<file path="src/rtl/uart_rx.sv">
// UART receiver: 8 data bits LSB first, even parity, 1 stop bit, mid-bit sampling.
// Latency: strobe one cycle after the mid stop-bit sample; no backpressure, so each byte must be taken on RX_valid.
module uart_rx #(
    parameter int CLKS_PER_BIT = 16
) (
    input  logic       clk,
    input  logic       rst,
    input  logic       RX_data_in,
    output logic [7:0] RX_data_out,
    output logic       RX_valid,
    output logic       RX_busy,
    output logic       RX_parity_err,
    output logic       RX_frame_err
);

    localparam int CNT_W = (CLKS_PER_BIT > 1) ? $clog2(CLKS_PER_BIT) : 1;
    localparam logic [CNT_W-1:0] CNT_LAST = CNT_W'(CLKS_PER_BIT - 1);
    localparam logic [CNT_W-1:0] CNT_HALF = CNT_W'(CLKS_PER_BIT / 2 - 1);

    typedef enum logic [2:0] {IDLE, START, DATA, PARITY, STOP} state_t;

    state_t           state_q, state_d;
    logic             s1_q, s1_d, s2_q, s2_d, s2_prev_q, s2_prev_d;
    logic [CNT_W-1:0] cnt_q, cnt_d;
    logic [2:0]       bit_idx_q, bit_idx_d;
    logic [7:0]       shift_q, shift_d;
    logic             par_bit_q, par_bit_d;
    logic [7:0]       data_q, data_d;
    logic             valid_q, valid_d;
    logic             busy_q, busy_d;
    logic             parity_err_q, parity_err_d;
    logic             frame_err_q, frame_err_d;

    always_comb begin
        s1_d         = RX_data_in;
        s2_d         = s1_q;
        s2_prev_d    = s2_q;
        state_d      = state_q;
        cnt_d        = cnt_q;
        bit_idx_d    = bit_idx_q;
        shift_d      = shift_q;
        par_bit_d    = par_bit_q;
        data_d       = data_q;
        valid_d      = 1'b0;
        busy_d       = busy_q;
        parity_err_d = parity_err_q;
        frame_err_d  = frame_err_q;

        case (state_q)
            IDLE: begin
                // Edge-based start so a stuck-low line cannot retrigger
                if (!s2_q && s2_prev_q) begin
                    state_d = START;
                    cnt_d   = '0;
                    busy_d  = 1'b1;
                end
            end
            START: begin
                if (cnt_q == CNT_HALF) begin
                    cnt_d     = '0;
                    bit_idx_d = 3'd0;
                    if (s2_q) begin
                        state_d = IDLE;
                        busy_d  = 1'b0;
                    end else begin
                        state_d = DATA;
                    end
                end else begin
                    cnt_d = cnt_q + CNT_W'(1);
                end
            end
            DATA: begin
                if (cnt_q == CNT_LAST) begin
                    cnt_d   = '0;
                    shift_d = {s2_q, shift_q[7:1]};
                    if (bit_idx_q == 3'd7) begin
                        state_d = PARITY;
                    end else begin
                        bit_idx_d = bit_idx_q + 3'd1;
                    end
                end else begin
                    cnt_d = cnt_q + CNT_W'(1);
                end
            end
            PARITY: begin
                if (cnt_q == CNT_LAST) begin
                    cnt_d     = '0;
                    par_bit_d = s2_q;
                    state_d   = STOP;
                end else begin
                    cnt_d = cnt_q + CNT_W'(1);
                end
            end
            STOP: begin
                // Leave at mid stop bit so a back-to-back start edge is not missed
                if (cnt_q == CNT_LAST) begin
                    cnt_d        = '0;
                    data_d       = shift_q;
                    parity_err_d = par_bit_q ^ (^shift_q);
                    frame_err_d  = !s2_q;
                    valid_d      = 1'b1;
                    busy_d       = 1'b0;
                    state_d      = IDLE;
                end else begin
                    cnt_d = cnt_q + CNT_W'(1);
                end
            end
            default: state_d = IDLE;
        endcase
    end

    always_ff @(posedge clk or posedge rst) begin
        if (rst) begin
            state_q      <= IDLE;
            s1_q         <= 1'b1;
            s2_q         <= 1'b1;
            s2_prev_q    <= 1'b1;
            cnt_q        <= '0;
            bit_idx_q    <= 3'd0;
            shift_q      <= 8'h00;
            par_bit_q    <= 1'b0;
            data_q       <= 8'h00;
            valid_q      <= 1'b0;
            busy_q       <= 1'b0;
            parity_err_q <= 1'b0;
            frame_err_q  <= 1'b0;
        end else begin
            state_q      <= state_d;
            s1_q         <= s1_d;
            s2_q         <= s2_d;
            s2_prev_q    <= s2_prev_d;
            cnt_q        <= cnt_d;
            bit_idx_q    <= bit_idx_d;
            shift_q      <= shift_d;
            par_bit_q    <= par_bit_d;
            data_q       <= data_d;
            valid_q      <= valid_d;
            busy_q       <= busy_d;
            parity_err_q <= parity_err_d;
            frame_err_q  <= frame_err_d;
        end
    end

    assign RX_data_out   = data_q;
    assign RX_valid      = valid_q;
    assign RX_busy       = busy_q;
    assign RX_parity_err = parity_err_q;
    assign RX_frame_err  = frame_err_q;

endmodule

</file>
<file path="config.mk">
export PLATFORM = ihp-sg13g2
export DESIGN_NAME = uart_rx
export DESIGN_NICKNAME = d
export VERILOG_FILES = /design/src/rtl/uart_rx.sv
export SDC_FILE = /design/constraint.sdc
export NUM_CORES = 1
export LEC_CHECK = 0
export BUFFER_PORTS_ARGS = -buffer_cell sg13g2_buf_2
export CELL_PAD_IN_SITES_DETAIL_PLACEMENT = 0
export CELL_PAD_IN_SITES_GLOBAL_PLACEMENT = 1
export CORE_MARGIN = 22
export CORE_UTILIZATION = 48
export DETAILED_ROUTE_END_ITERATION = 12
export PLACE_DENSITY = 0.86
export SKIP_CTS_REPAIR_TIMING = 1
export SYNTH_ARGS = -nofsm -noshare
export SYNTH_HDL_FRONTEND = slang
export SYNTH_SLANG_ARGS = --single-unit
</file>
<file path="constraint.sdc">
create_clock -name clk -period 1.4 [get_ports clk]
set_clock_uncertainty 0.1 [all_clocks]
set_input_delay 0.28 -clock clk [delete_from_list [all_inputs] [get_ports clk]]
set_output_delay 0.28 -clock clk [all_outputs]
set_load 0.02 [all_outputs]
</file>
Word-level counts from Yosys, hierarchy flattened
Index checks and enable logic that the tools add are counted.
Widths: inputs -> output; s select.
{"block": "totals", "elab_cells": 69, "reg_bits": 34, "output_inout_bits": 12}
{"block": "op_classes", "bitwise_logic": 1, "n_mux": 23, "n_reduce_logical": 15, "addsub": 2, "n_eq_ne": 15}
{"operator": "$mux 3", "count": 9}
{"operator": "$ne 2x2->1 const B", "count": 8}
{"operator": "$pmux 3 s5", "count": 1}
{"operator": "$mux 4", "count": 3}
{"operator": "$pmux 4 s3", "count": 1}
{"operator": "$reduce_and 2->1", "count": 4}
{"operator": "$reduce_xor 8->1", "count": 1}
{"operator": "$eq 3x2->1 const B", "count": 2}
{"operator": "$eq 3x3->1 const B", "count": 2}
{"operator": "$mux 1", "count": 6}
{"operator": "$pmux 3 s2", "count": 1}
{"operator": "$reduce_and 6->1", "count": 1}
{"operator": "$reduce_bool 3->1", "count": 2}
{"operator": "$reduce_and 5->1", "count": 1}
{"operator": "$add 4x1->4 const B", "count": 1}
{"operator": "$eq 4x3->1 const B", "count": 1}
{"operator": "$eq 4x4->1 const B", "count": 1}
{"operator": "$reduce_and 4->1", "count": 1}
{"operator": "$add 3x1->3 const B", "count": 1}
{"operator": "$eq 3x1->1 const B", "count": 1}
{"operator": "$logic_not 3->1", "count": 1}
{"operator": "$pmux 1 s3", "count": 1}
{"operator": "$reduce_or 3->1", "count": 1}
{"operator": "$mux 2", "count": 1}
{"operator": "other kinds (4)", "count": 4}

Logic depth before layout (Yosys ltp)
Gate-level depths: netlist of the first run.
{"block": "depth", "ltp_word": 4, "mapped_depth": 7}

Least setup slack after synthesis of the first run
Ideal clock, no wire load.
{"block": "synth_path", "path_kind": "register to register", "startpoint": "register cnt_q[3]", "endpoint": "register data_q[0], in the netlist RX_data_out[0]", "setup_time_ns": 0.119, "setup_slack_ns": 0.319, "arrival_ns": 0.863, "path_buffers": 2, "period_less_slack_ns": 1.081, "path_stages_with_launch": 6, "path_cell_list": "dfrbpq_1 -> nand4_1 -> or2_1 -> buf_4 -> buf_16 -> mux2_1"}
{"block": "synth_between", "elab_chain_cells": 2}
{"item": "start: declaration", "line": "24", "text": "logic [CNT_W-1:0] cnt_q, cnt_d;"}
{"item": "start signal: assignment", "line": "132", "text": "cnt_q <= cnt_d;"}
{"item": "$eq 4x4->1", "line": "96", "text": "if (cnt_q == CNT_LAST) begin"}
{"item": "$reduce_and 2->1 (no line)"}
{"item": "end signal: assignment", "line": "136", "text": "data_q <= data_d;"}
{"item": "end: declaration", "line": "28", "text": "logic [7:0] data_q, data_d;"}
Every way passes these cells.
A chain may end at the register's enable or synchronous reset.

Final worst setup path of the first run
{"block": "layout_path", "startpoint": "register state_q[1]", "endpoint": "register data_q[1], in the netlist RX_data_out[1]"}
{"block": "layout_between", "elab_chain_cells": 2}
{"item": "start: declaration", "line": "22", "text": "state_t state_q, state_d;"}
{"item": "start signal: assignment", "line": "128", "text": "state_q <= state_d;"}
{"item": "$eq 3x3->1", "line": "49", "text": "case (state_q)"}
{"item": "$reduce_and 2->1 (no line)"}
Every way passes these cells.

==> flow_summary.rst, run 1 <==
.. list-table::
   :header-rows: 1

   * - Metric
     - Value
   * - Placed wire-length estimate
     - 3370 um
   * - Iteration-0 DRC count of the detailed router
     - 62
   * - Insertion delay to the later sink of the worst-skew pair
     - 220 ps
   * - Number of port buffers
     - 14
   * - Avg Vias per Cell
     - 6.37
   * - Max_cap viols
     - 0
   * - Mapped Avg Cell Area
     - 19.4 sq um
   * - Total global-route track usage
     - 0.0457
   * - Metal3 Wirelength
     - 2060 um
   * - Detailed-routing wirelength on Metal2
     - 2470 um
   * - Placeable core area
     - 5880 sq um
   * - Layout net count
     - 182
   * - Fraction of layout instances using a drive strength above 1
     - 0.186
   * - Top achievable clock speed
     - 822 MHz
   * - Main combinational cell family by area after synthesis
     - simple AND/OR/NAND/NOR gates
   * - Top delay family on crit path
     - simple AND/OR/NAND/NOR gates
   * - Final period util
     - 0.869
   * - Die span in y
     - 122 um
   * - Number of slew-limit violations in the final report
     - 0
   * - Total number of vias
     - 1165
   * - Total number of tap cells
     - 0
   * - Placer congestion estimate
     - 0.464
   * - Vias in the first global route
     - 1191
   * - Number of distinct library cells after synthesis
     - 28
   * - Max rail drop VDD
     - 3610 uV
   * - Share of the synthesized area in the top cell type
     - 0.572
   * - Total global routing overflow
     - 0
   * - Kind of critical path
     - flip-flop to flip-flop
   * - Area delta synth->final
     - 10.8%
   * - Register bit count reported by yosys
     - 34
   * - Final TNS setup
     - 0 ps
   * - Top post-synthesis cells by area
     - sg13g2_dfrbpq_1 (57%), sg13g2_mux2_1 (7.5%), sg13g2_o21ai_1 (5.9%), sg13g2_xnor2_1 (3.5%), sg13g2_nand2_1 (3.2%)
   * - Effective utilization at floorplan
     - 0.496
   * - Remaining design rule violation count
     - 0
   * - Launching element type of the critical path
     - flip-flop
   * - Power density over the cells
     - 756 nW/um^2
   * - Total length of routed wires
     - 4590 um
   * - Ant diodes
     - 0
   * - Cells after Synth
     - 150
   * - Multiplexer fraction of the synthesized cell area
     - 0.0953
   * - Number of top-level design ports
     - 15
   * - Run status
     - completed
   * - CP Cell Sequence
     - nor2_1 > nand2_1 > or2_1 > buf_4 > mux2_1
   * - Post-route antenna net violation count
     - 0
   * - First-pass iteration count of the detailed router
     - 4
   * - Max-Slew Margin vs Limit
     - 0.899
   * - Deepest level of the CTS H-tree
     - 3
   * - Number of placement rows
     - 20
   * - Final instance area
     - 3230 sq um
   * - Post-synth design cell area
     - 2910 sq um
   * - Area of all sequential standard cells
     - 1670 sq um
   * - Critical path arrival
     - 1220 ps
   * - Sequential-to-total area share from yosys stat
     - 0.572
   * - Most instantiated library cell after synthesis
     - sg13g2_dfrbpq_1
   * - Initial antenna violation count
     - 0
   * - Clock sink total
     - 34
   * - Layout Cells excl Fill
     - 183
   * - Clock Tree Buf Depth
     - 2
   * - Total CTS buffers
     - 9
   * - Max-fanout violation count
     - 0
   * - Largest fanout on the critical path
     - 8
   * - Pin count of the biggest net entering global routing
     - 9
   * - Final hold violations
     - 0
   * - Critical Path Slowest Stage Cell
     - sg13g2_dfrbpq_1
   * - Global-route wire length before repair
     - 7290 um
   * - Static leakage
     - 0.182 uW
   * - Post-synthesis share of cell area spent on and, or, nand and nor gates
     - 0.135
   * - Element type at the critical path end
     - flip-flop
   * - Delay contributed by the slowest stage of the critical path
     - 250 ps
   * - Root Driver
     - sg13g2_buf_4
   * - Clock tree from TritonCTS
     - done
   * - Reg clk slew, reported paths
     - 40 ps
   * - Largest area contributor in the synthesized netlist
     - sg13g2_dfrbpq_1
   * - Placed Instances
     - 168
   * - CP required
     - 1400 ps
   * - Die outline area
     - 14900 sq um
   * - YS warnings
     - 1
   * - Hold crit path type
     - input port to flip-flop
   * - Share of the synthesized area in compound gates (AO/OA/AOI/OAI)
     - 0.102
   * - Placed Area
     - 3050 sq um
   * - Leading cell types by count after synthesis
     - sg13g2_dfrbpq_1 (34), sg13g2_o21ai_1 (19), sg13g2_nand2_1 (13)
   * - Horizontal die dimension
     - 122 um
   * - Fin Hold WS
     - 67.0 ps
   * - Detailed-route wire length per cell
     - 25.1 um
   * - Synthesized-area fraction occupied by xor and xnor cells
     - 0.0399
   * - RSZ-0062 raised after global routing
     - false
   * - Most common flop cell mapped by yosys
     - sg13g2_dfrbpq_1
   * - Worst slew pin tran
     - 253 ps
   * - Crit path buffers/inverters
     - 1
   * - Fillers
     - 327
   * - Tmin final
     - 1220 ps
   * - Total area of multi-input combinational cells
     - 1100 sq um
   * - Synth Net Count
     - 153
   * - Final core occ
     - 0.549
   * - Number of endpoints failing setup at the final stage
     - 0
   * - Metal4 routed wirelength
     - 60 um
==> power breakdown <==
group	internal, uW	switching, uW
Sequential	1480	95.4
Combinational	152	242
Clock	248	228
==> layer usage <==
layer,share of wire,global-route usage
Metal2,0.54,0.112
Metal3,0.45,0.0755
Metal4,0.013,0
Metal5,0,0
==> sequential cells by signal (all words and copies together), names as in the netlist <==
signal	count
RX_busy	1
RX_data_out	8
RX_frame_err	1
RX_parity_err	1
RX_valid	1
bit_idx_q	3
cnt_q	4
par_bit_q	1
s1_q	1
s2_prev_d	1
s2_prev_q	1
shift_q	8
state_q	3
==> final cells by class <==
cell class	count	share of cell area
sequential	34	0.516
multi-input combinational	98	0.340
timing repair buffer	26	0.0770
clock buffer	9	0.0405
inverter	10	0.0169
clock inverter	6	0.0101
==> cell families (layout without fill, tap and decap cells) <==
| logic type | count (synthesis) | in the layout |
|---|---|---|
| AND/OR/NAND/NOR | 44 | 44 |
| flip-flops | 34 | 34 |
| AO/OA/AOI/OAI | 31 | 31 |
| buffers and inverters | 18 | 51 |
| multiplexers | 15 | 15 |
| XOR/XNOR | 8 | 8 |
==> worst paths after layout <==
kind,start,to,slack [ps],cells after the start
max,state_q[1],RX_data_out[1],180,5
min,RX_data_in,s1_q,70,2
max reg2reg,state_q[1],RX_data_out[1],180,5
min reg2reg,s1_q,s2_prev_d,100,0
max in group asynchronous,rst,RX_data_out[5],590,3
min in group asynchronous,rst,RX_data_out[1],320,2
==> worst reg2reg max path: stages, from the launching register on <==
cell and delay, ps:
sg13g2_dfrbpq_1 250, sg13g2_nor2_1 130, sg13g2_nand2_1 120, sg13g2_or2_1 230, sg13g2_buf_4 140, sg13g2_mux2_1 130
==> through the flow <==
step	total power [uW]	worst slack [ps]
final	2440	183
after CTS	2440	130
after global routing	2540	68.6
after floorplan	1860	223
after global placement	1950	160
after detailed placement	1960	149
==> cell usage in the layout, fill, tap and decap left out, types with 2 or more instances in the layout <==
cell type and n:
sg13g2_a21oi_1 8, sg13g2_a221oi_1 2, sg13g2_and3_1 2, sg13g2_buf_1 7
sg13g2_buf_2 16, sg13g2_buf_4 11, sg13g2_dfrbpq_1 34, sg13g2_inv_1 16
sg13g2_mux2_1 12, sg13g2_mux2_2 3, sg13g2_nand2_1 13, sg13g2_nand2b_1 2
sg13g2_nand3_1 3, sg13g2_nand4_1 3, sg13g2_nor2_1 7, sg13g2_nor3_1 6
sg13g2_nor4_1 2, sg13g2_o21ai_1 19, sg13g2_xnor2_1 7
No activity file was read; power rests on OpenSTA's default activity.
==> run 2, diff against run 1 <==
Settings changed: CORE_UTILIZATION 48 to 51, PLACE_DENSITY 0.86 to 0.9.
Clock period 1.4 ns to 1.49 ns, I/O delays scaled along.
==> flow_summary.rst, run 2 (synthesis gave the netlist of run 1 again) <==
.. list-table::
   :header-rows: 1

   * - Metric
     - Value
   * - Run status
     - completed
   * - Layout net count
     - 183 (+0.55%)
   * - Element type at the critical path end
     - flip-flop
   * - Post-Place Setup Slack
     - 237 ps (+87.4 ps)
   * - Ant diodes
     - 0 (unchanged)
   * - Tmin final
     - 1280 ps (+64.7 ps)
   * - Sequential group share of total power
     - 0.645 (about the same)
   * - Fraction of layout instances using a drive strength above 1
     - 0.152 (-0.0336)
   * - Pin count of the biggest net entering global routing
     - 9 (unchanged)
   * - Delay contributed by the slowest stage of the critical path
     - 240 ps (about the same)
   * - Initial antenna violation count
     - 0 (unchanged)
   * - Sw Share
     - 0.227 (-0.00472)
   * - Timing startpoint of the critical path
     - state_q[0]
   * - Placer congestion estimate
     - 0.471 (+1.5%)
   * - Fillers
     - 294 (-10%)
   * - Total global routing overflow
     - 0 (unchanged)
   * - Detailed-route wire length per cell
     - 23.0 um (-8.2%)
   * - First-pass iteration count of the detailed router
     - 4 (unchanged)
   * - Die span in y
     - 120 um (-1.9%)
   * - Metal4 usage
     - 0 (unchanged)
   * - Launch instance of the worst register-to-register path
     - state_q[0]
   * - Comb power frac
     - 0.158 (-0.003)
   * - Reg clk slew, reported paths
     - 40 ps (about the same)
   * - Die outline area
     - 14300 sq um (-3.8%)
   * - Crit path buffers/inverters
     - 2 (+1)
   * - Post-route antenna net violation count
     - 0 (unchanged)
   * - Max-fanout violation count
     - 0 (unchanged)
   * - Iteration-0 DRC count of the detailed router
     - 49 (-21%)
   * - Top delay family on crit path
     - buffers and inverters
   * - Global routing Metal3 resource utilization
     - 0.0695 (-0.00593)
   * - Number of port buffers
     - 14 (unchanged)
   * - Number of top-level design ports
     - 15 (unchanged)
   * - CP required
     - 1490 ps (+90 ps)
   * - Effective utilization at floorplan
     - 0.538 (+0.0427)
   * - Max_cap viols
     - 0 (unchanged)
   * - Number of endpoints failing setup at the final stage
     - 0 (unchanged)
   * - Placeable core area
     - 5410 sq um (-7.9%)
   * - Total number of tap cells
     - 0 (unchanged)
   * - Kind of critical path
     - flip-flop to flip-flop
   * - Final TNS setup
     - 0 ps (unchanged)
   * - Root Driver
     - sg13g2_buf_4
   * - Avg Vias per Cell
     - 6.38 (+0.14%)
   * - Number of slew-limit violations in the final report
     - 0 (unchanged)
   * - Placed wire-length estimate
     - 3200 um (-5.1%)
   * - Power dissipated by switching net loads
     - 516 uW (-8.7%)
   * - Max-Slew Margin vs Limit
     - 0.896 (-0.00328)
   * - Total length of routed wires
     - 4240 um (-7.6%)
   * - Final hold violations
     - 0 (unchanged)
   * - Metal2 Usage GRT
     - 0.113 (+0.00118)
   * - Max rail drop VDD
     - 2590 uV (-28%)
   * - Area delta synth->final
     - 9.46%
   * - Critical Path Slowest Stage Cell
     - sg13g2_dfrbpq_1
   * - Vias in the first global route
     - 1199 (+0.67%)
   * - Clock group share of total power
     - 0.197 (+0.002)
   * - Static leakage
     - 0.153 uW (-16%)
   * - Worst slew pin tran
     - 261 ps (+8.22 ps)
   * - Cell type with the highest occurrence count on the critical path
     - sg13g2_buf_1
   * - Worst setup margin
     - 208 ps (+25.3 ps)
   * - Total global-route track usage
     - 0.0442 (-0.00144)
   * - Clock tree from TritonCTS
     - done
   * - Number of placement rows
     - 19 (-5.0%)
   * - Remaining design rule violation count
     - 0 (unchanged)
   * - Largest fanout on the critical path
     - 8 (unchanged)
   * - Critical path arrival
     - 1280 ps (+60 ps)
   * - Total CTS buffers
     - 9 (unchanged)
   * - Commonest non-fill, non-tap cell in the layout
     - sg13g2_dfrbpq_1
   * - Design internal power
     - 1760 uW (-6.3%)
   * - Clock sink total
     - 34 (unchanged)
   * - Area of all sequential standard cells
     - 1670 sq um (unchanged)
   * - Deepest level of the CTS H-tree
     - 3 (unchanged)
   * - Power density over the cells
     - 713 nW/um^2 (-5.7%)
   * - Clock Tree Buf Depth
     - 2 (unchanged)
   * - Min-Delay Startpoint
     - RX_data_in
   * - Total area of multi-input combinational cells
     - 1090 sq um (-0.99%)
   * - Global-route wire length before repair
     - 6860 um (-5.8%)
   * - Total number of vias
     - 1173 (+0.69%)
   * - Launching element type of the critical path
     - flip-flop
   * - Busiest metal layer after global routing
     - Metal2
   * - Top achievable clock speed
     - 780 MHz (-5.0%)
   * - Leading cell types in the layout, fill and taps excluded
     - sg13g2_dfrbpq_1 (34), sg13g2_o21ai_1 (19), sg13g2_inv_1 (16)
   * - Horizontal die dimension
     - 120 um (-1.9%)
   * - Final core occ
     - 0.589 (+0.0403)
   * - Final period util
     - 0.860 (-0.00907)
   * - Hold crit path type
     - input port to flip-flop
   * - CP Cell Sequence
     - buf_1 > nor2_1 > nand3_1 > buf_1 > mux2_1
   * - Insertion delay to the later sink of the worst-skew pair
     - 220 ps (about the same)
   * - Setup slack of the worst register-to-register path
     - 210 ps (+30 ps)
   * - RSZ-0062 raised after global routing
     - false
run 2: worst register-to-register path, delay by kind of cell (launching register included):
kind	cells	stage delay, ps
buffers and inverters	2	360
DFF	1	240
muxes	1	170
and+or+nand+nor	2	300
run 2: final cells by class:
type / count / share of cell area
Sequential cell: 34 / 0.522
Multi-Input combinational cell: 98 / 0.340
Timing Repair Buffer: 27 / 0.0694
Clock buffer: 9 / 0.0410
Inverter: 10 / 0.0171
Clock inverter: 6 / 0.0102
run 2: worst paths after layout:
| path | to | depth (start not counted) |
|---|---|---|
| setup / recovery | shift_q[6] | 5 |
| hold reg to reg | s2_prev_d | 0 |
| setup reg to reg | shift_q[6] | 5 |
| max in group asynchronous | shift_q[6] | 3 |
| min in group asynchronous | shift_q[1] | 2 |
| hold / removal | s1_q | 2 |
run 2: power by group through the flow:
stage                     clock (uW)  sequential (uW)  combinational [uW]
after CTS                        460             1470                 356
after floorplan                    0             1460                 291
final                            448             1470                 359
after detailed placement           0             1480                 353
after global placement             0             1480                 344
after global routing             495             1480                 404
run 2: routing by layer:
| layer | vias to the layer above | routed length (um) |
|---|---|---|
| Metal1 | 615 | - |
| Metal2 | 541 | 2200 |
| Metal3 | 13 | 1940 |
| Metal4 | 4 | 47 |
| Metal5 | - | 50 |
run 2: metrics by stage:
step	power, uW	hold WS, ps	instances	area (sq um)
after floorplan	1750	83.6	150	2910
after global placement	1820	84.2	169	3030
after detailed placement	1830	90.5	169	3030
after CTS	2280	72.1	184	3190
after global routing	2380	61.6	184	3190
final	2270	81.2	184	3190
==> run 3, diff against run 2 <==
Settings changed: CORE_ASPECT_RATIO set to 0.7, CTS_BUF_LIST set to sg13g2_buf_8 sg13g2_buf_16.
==> flow_summary.rst, run 3 (synthesis gave the netlist of run 1 again) <==
.. list-table::
   :header-rows: 1

   * - Metric
     - Value
   * - Cell type with the highest occurrence count on the critical path
     - sg13g2_nand3_1
   * - Launching element type of the critical path
     - flip-flop
   * - Run status
     - completed
   * - Effective utilization at floorplan
     - 0.534 (-0.00447)
   * - Placed Instances
     - 169 (unchanged)
   * - Clock Tree Buf Depth
     - 2 (unchanged)
   * - Number of port buffers
     - 14 (unchanged)
   * - Number of slew-limit violations in the final report
     - 0 (unchanged)
   * - Static leakage
     - 0.154 uW (+0.80%)
   * - Post-Place Setup Slack
     - 199 ps (-38.0 ps)
   * - Total area of multi-input combinational cells
     - 1090 sq um (unchanged)
   * - CP Cell Sequence
     - nand3_1 > nor2_2 > nand3_1 > buf_1 > mux2_1
   * - Die outline area
     - 14400 sq um (+0.74%)
   * - Critical Path Slowest Stage Cell
     - sg13g2_dfrbpq_1
   * - RSZ-0062 raised after global routing
     - false
   * - Horizontal die dimension
     - 134 um (+12%)
   * - Initial antenna violation count
     - 0 (unchanged)
   * - Number of top-level design ports
     - 15 (unchanged)
   * - Area of all sequential standard cells
     - 1670 sq um (unchanged)
   * - Power density over the cells
     - 782 nW/um^2 (+9.7%)
   * - Number of endpoints failing setup at the final stage
     - 0 (unchanged)
   * - Total CTS buffers
     - 9 (unchanged)
   * - Commonest non-fill, non-tap cell in the layout
     - sg13g2_dfrbpq_1
   * - Critical path arrival
     - 1260 ps (-20 ps)
   * - Worst slew pin tran
     - 251 ps (-9.88 ps)
   * - Tmin final
     - 1310 ps (+29.7 ps)
   * - Fillers
     - 293 (-0.34%)
   * - Placed wire-length estimate
     - 3500 um (+9.6%)
   * - Global-route wire length before repair
     - 7960 um (+16%)
   * - Hold crit path type
     - flip-flop to flip-flop
   * - Placed Area
     - 3030 sq um (unchanged)
   * - Largest fanout on the critical path
     - 8 (unchanged)
   * - Avg Vias per Cell
     - 6.50 (+2.0%)
   * - Placeable core area
     - 5460 sq um (+0.84%)
   * - Remaining design rule violation count
     - 0 (unchanged)
   * - Vias in the first global route
     - 1269 (+5.8%)
   * - Clock tree from TritonCTS
     - done
   * - Delay contributed by the slowest stage of the critical path
     - 230 ps (about the same)
   * - Iteration-0 DRC count of the detailed router
     - 84 (+71%)
   * - Element type at the critical path end
     - flip-flop
   * - Pin count of the biggest net entering global routing
     - 9 (unchanged)
   * - Top achievable clock speed
     - 762 MHz (-2.3%)
   * - Total global routing overflow
     - 0 (unchanged)
   * - Total number of tap cells
     - 0 (unchanged)
   * - Ant diodes
     - 0 (unchanged)
   * - Detailed-route wire length per cell
     - 26.1 um (+13%)
   * - Final period util
     - 0.880 (+0.0199)
   * - Total global-route track usage
     - 0.0517 (+0.00743)
   * - Total number of vias
     - 1196 (+2.0%)
   * - Max-fanout violation count
     - 0 (unchanged)
   * - Layout net count
     - 183 (unchanged)
   * - Total length of routed wires
     - 4800 um (+13%)
   * - Final hold violations
     - 0 (unchanged)
   * - Final TNS setup
     - 0 ps (unchanged)
   * - Die span in y
     - 107 um (-10%)
   * - Number of cell instances on the worst register-to-register path
     - 5 (unchanged)
   * - Number of cells traversed by the worst hold path
     - 0 (-2)
   * - Layout Cells excl Fill
     - 184 (unchanged)
   * - Max-Slew Margin vs Limit
     - 0.900 (+0.00394)
   * - Post-route antenna net violation count
     - 0 (unchanged)
   * - Area delta synth->final
     - 12.3%
   * - Deepest level of the CTS H-tree
     - 3 (unchanged)
   * - Root Driver
     - sg13g2_buf_8
   * - Fraction of layout instances using a drive strength above 1
     - 0.152 (unchanged)
   * - Leading cell types in the layout, fill and taps excluded
     - sg13g2_dfrbpq_1 (34), sg13g2_o21ai_1 (19), sg13g2_inv_1 (16)
   * - Max rail drop VDD
     - 7980 uV (+210%)
   * - Worst setup margin
     - 178 ps (-29.7 ps)
   * - Placer congestion estimate
     - 0.472 (+0.19%)
   * - Number of placement rows
     - 16 (-3)
   * - CP required
     - 1440 ps (-50 ps)
   * - Kind of critical path
     - flip-flop to flip-flop
   * - Final instance area
     - 3270 sq um (+2.6%)
   * - Insertion delay to the later sink of the worst-skew pair
     - 170 ps (-50 ps)
   * - Reg clk slew, reported paths
     - 30 ps (about the same)
   * - Fin Hold WS
     - 91.8 ps (+10.7 ps)
   * - First-pass iteration count of the detailed router
     - 4 (unchanged)
   * - Max_cap viols
     - 0 (unchanged)
   * - Clock sink total
     - 34 (unchanged)
-- run 3: cell types whose count changed in the layout (fill, tap and decap cells not counted) --
cell,change
sg13g2_buf_8,+9
sg13g2_buf_4,-9
-- run 3: worst paths after layout --
| check | start | end | slack (ps) |
|---|---|---|---|
| max | cnt_q[0] | shift_q[1] | 180 |
| min | s1_q | s2_prev_d | 90 |
| max reg2reg | cnt_q[0] | shift_q[1] | 180 |
| min reg2reg | s1_q | s2_prev_d | 90 |
| max in group asynchronous | rst | RX_data_out[3] | 670 |
| min in group asynchronous | rst | bit_idx_q[0] | 310 |
-- run 3: power by group --
part,internal [uW],switching (uW)
Sequential,1390,88.3
Clock,455,261
Combinational,139,225
-- run 3: area by class of cell --
| cell class | count | area share |
|---|---|---|
| Sequential cell | 34 | 0.509 |
| Multi-Input combinational cell | 98 | 0.332 |
| Timing Repair Buffer | 27 | 0.0677 |
| Clock buffer | 9 | 0.0649 |
| Inverter | 10 | 0.0166 |
| Clock inverter | 6 | 0.00998 |
-- run 3: per-layer routing --
metal	GRT usage	wire length, um	vias to the layer above
Metal2	0.127	2440	564
Metal5	0	0	-
Metal4	0.00103	102	0
Metal3	0.0849	2260	20
Metal1	-	-	612
-- run 3: critical path: cells and delay by family (launching register included) --
kind / cells / cell delay [ps]
multiplexers: 1 / 180
AND/OR/NAND/NOR: 3 / 470
buffers and inverters: 1 / 220
flip-flops: 1 / 230
-- run 3: per-stage QoR --
stage | utilization | power [uW]
after floorplan | - | 1750
after global placement | 0.555 | 1820
after detailed placement | 0.555 | 1840
after CTS | 0.599 | 2560
after global routing | 0.599 | 2670
final | 0.599 | 2560
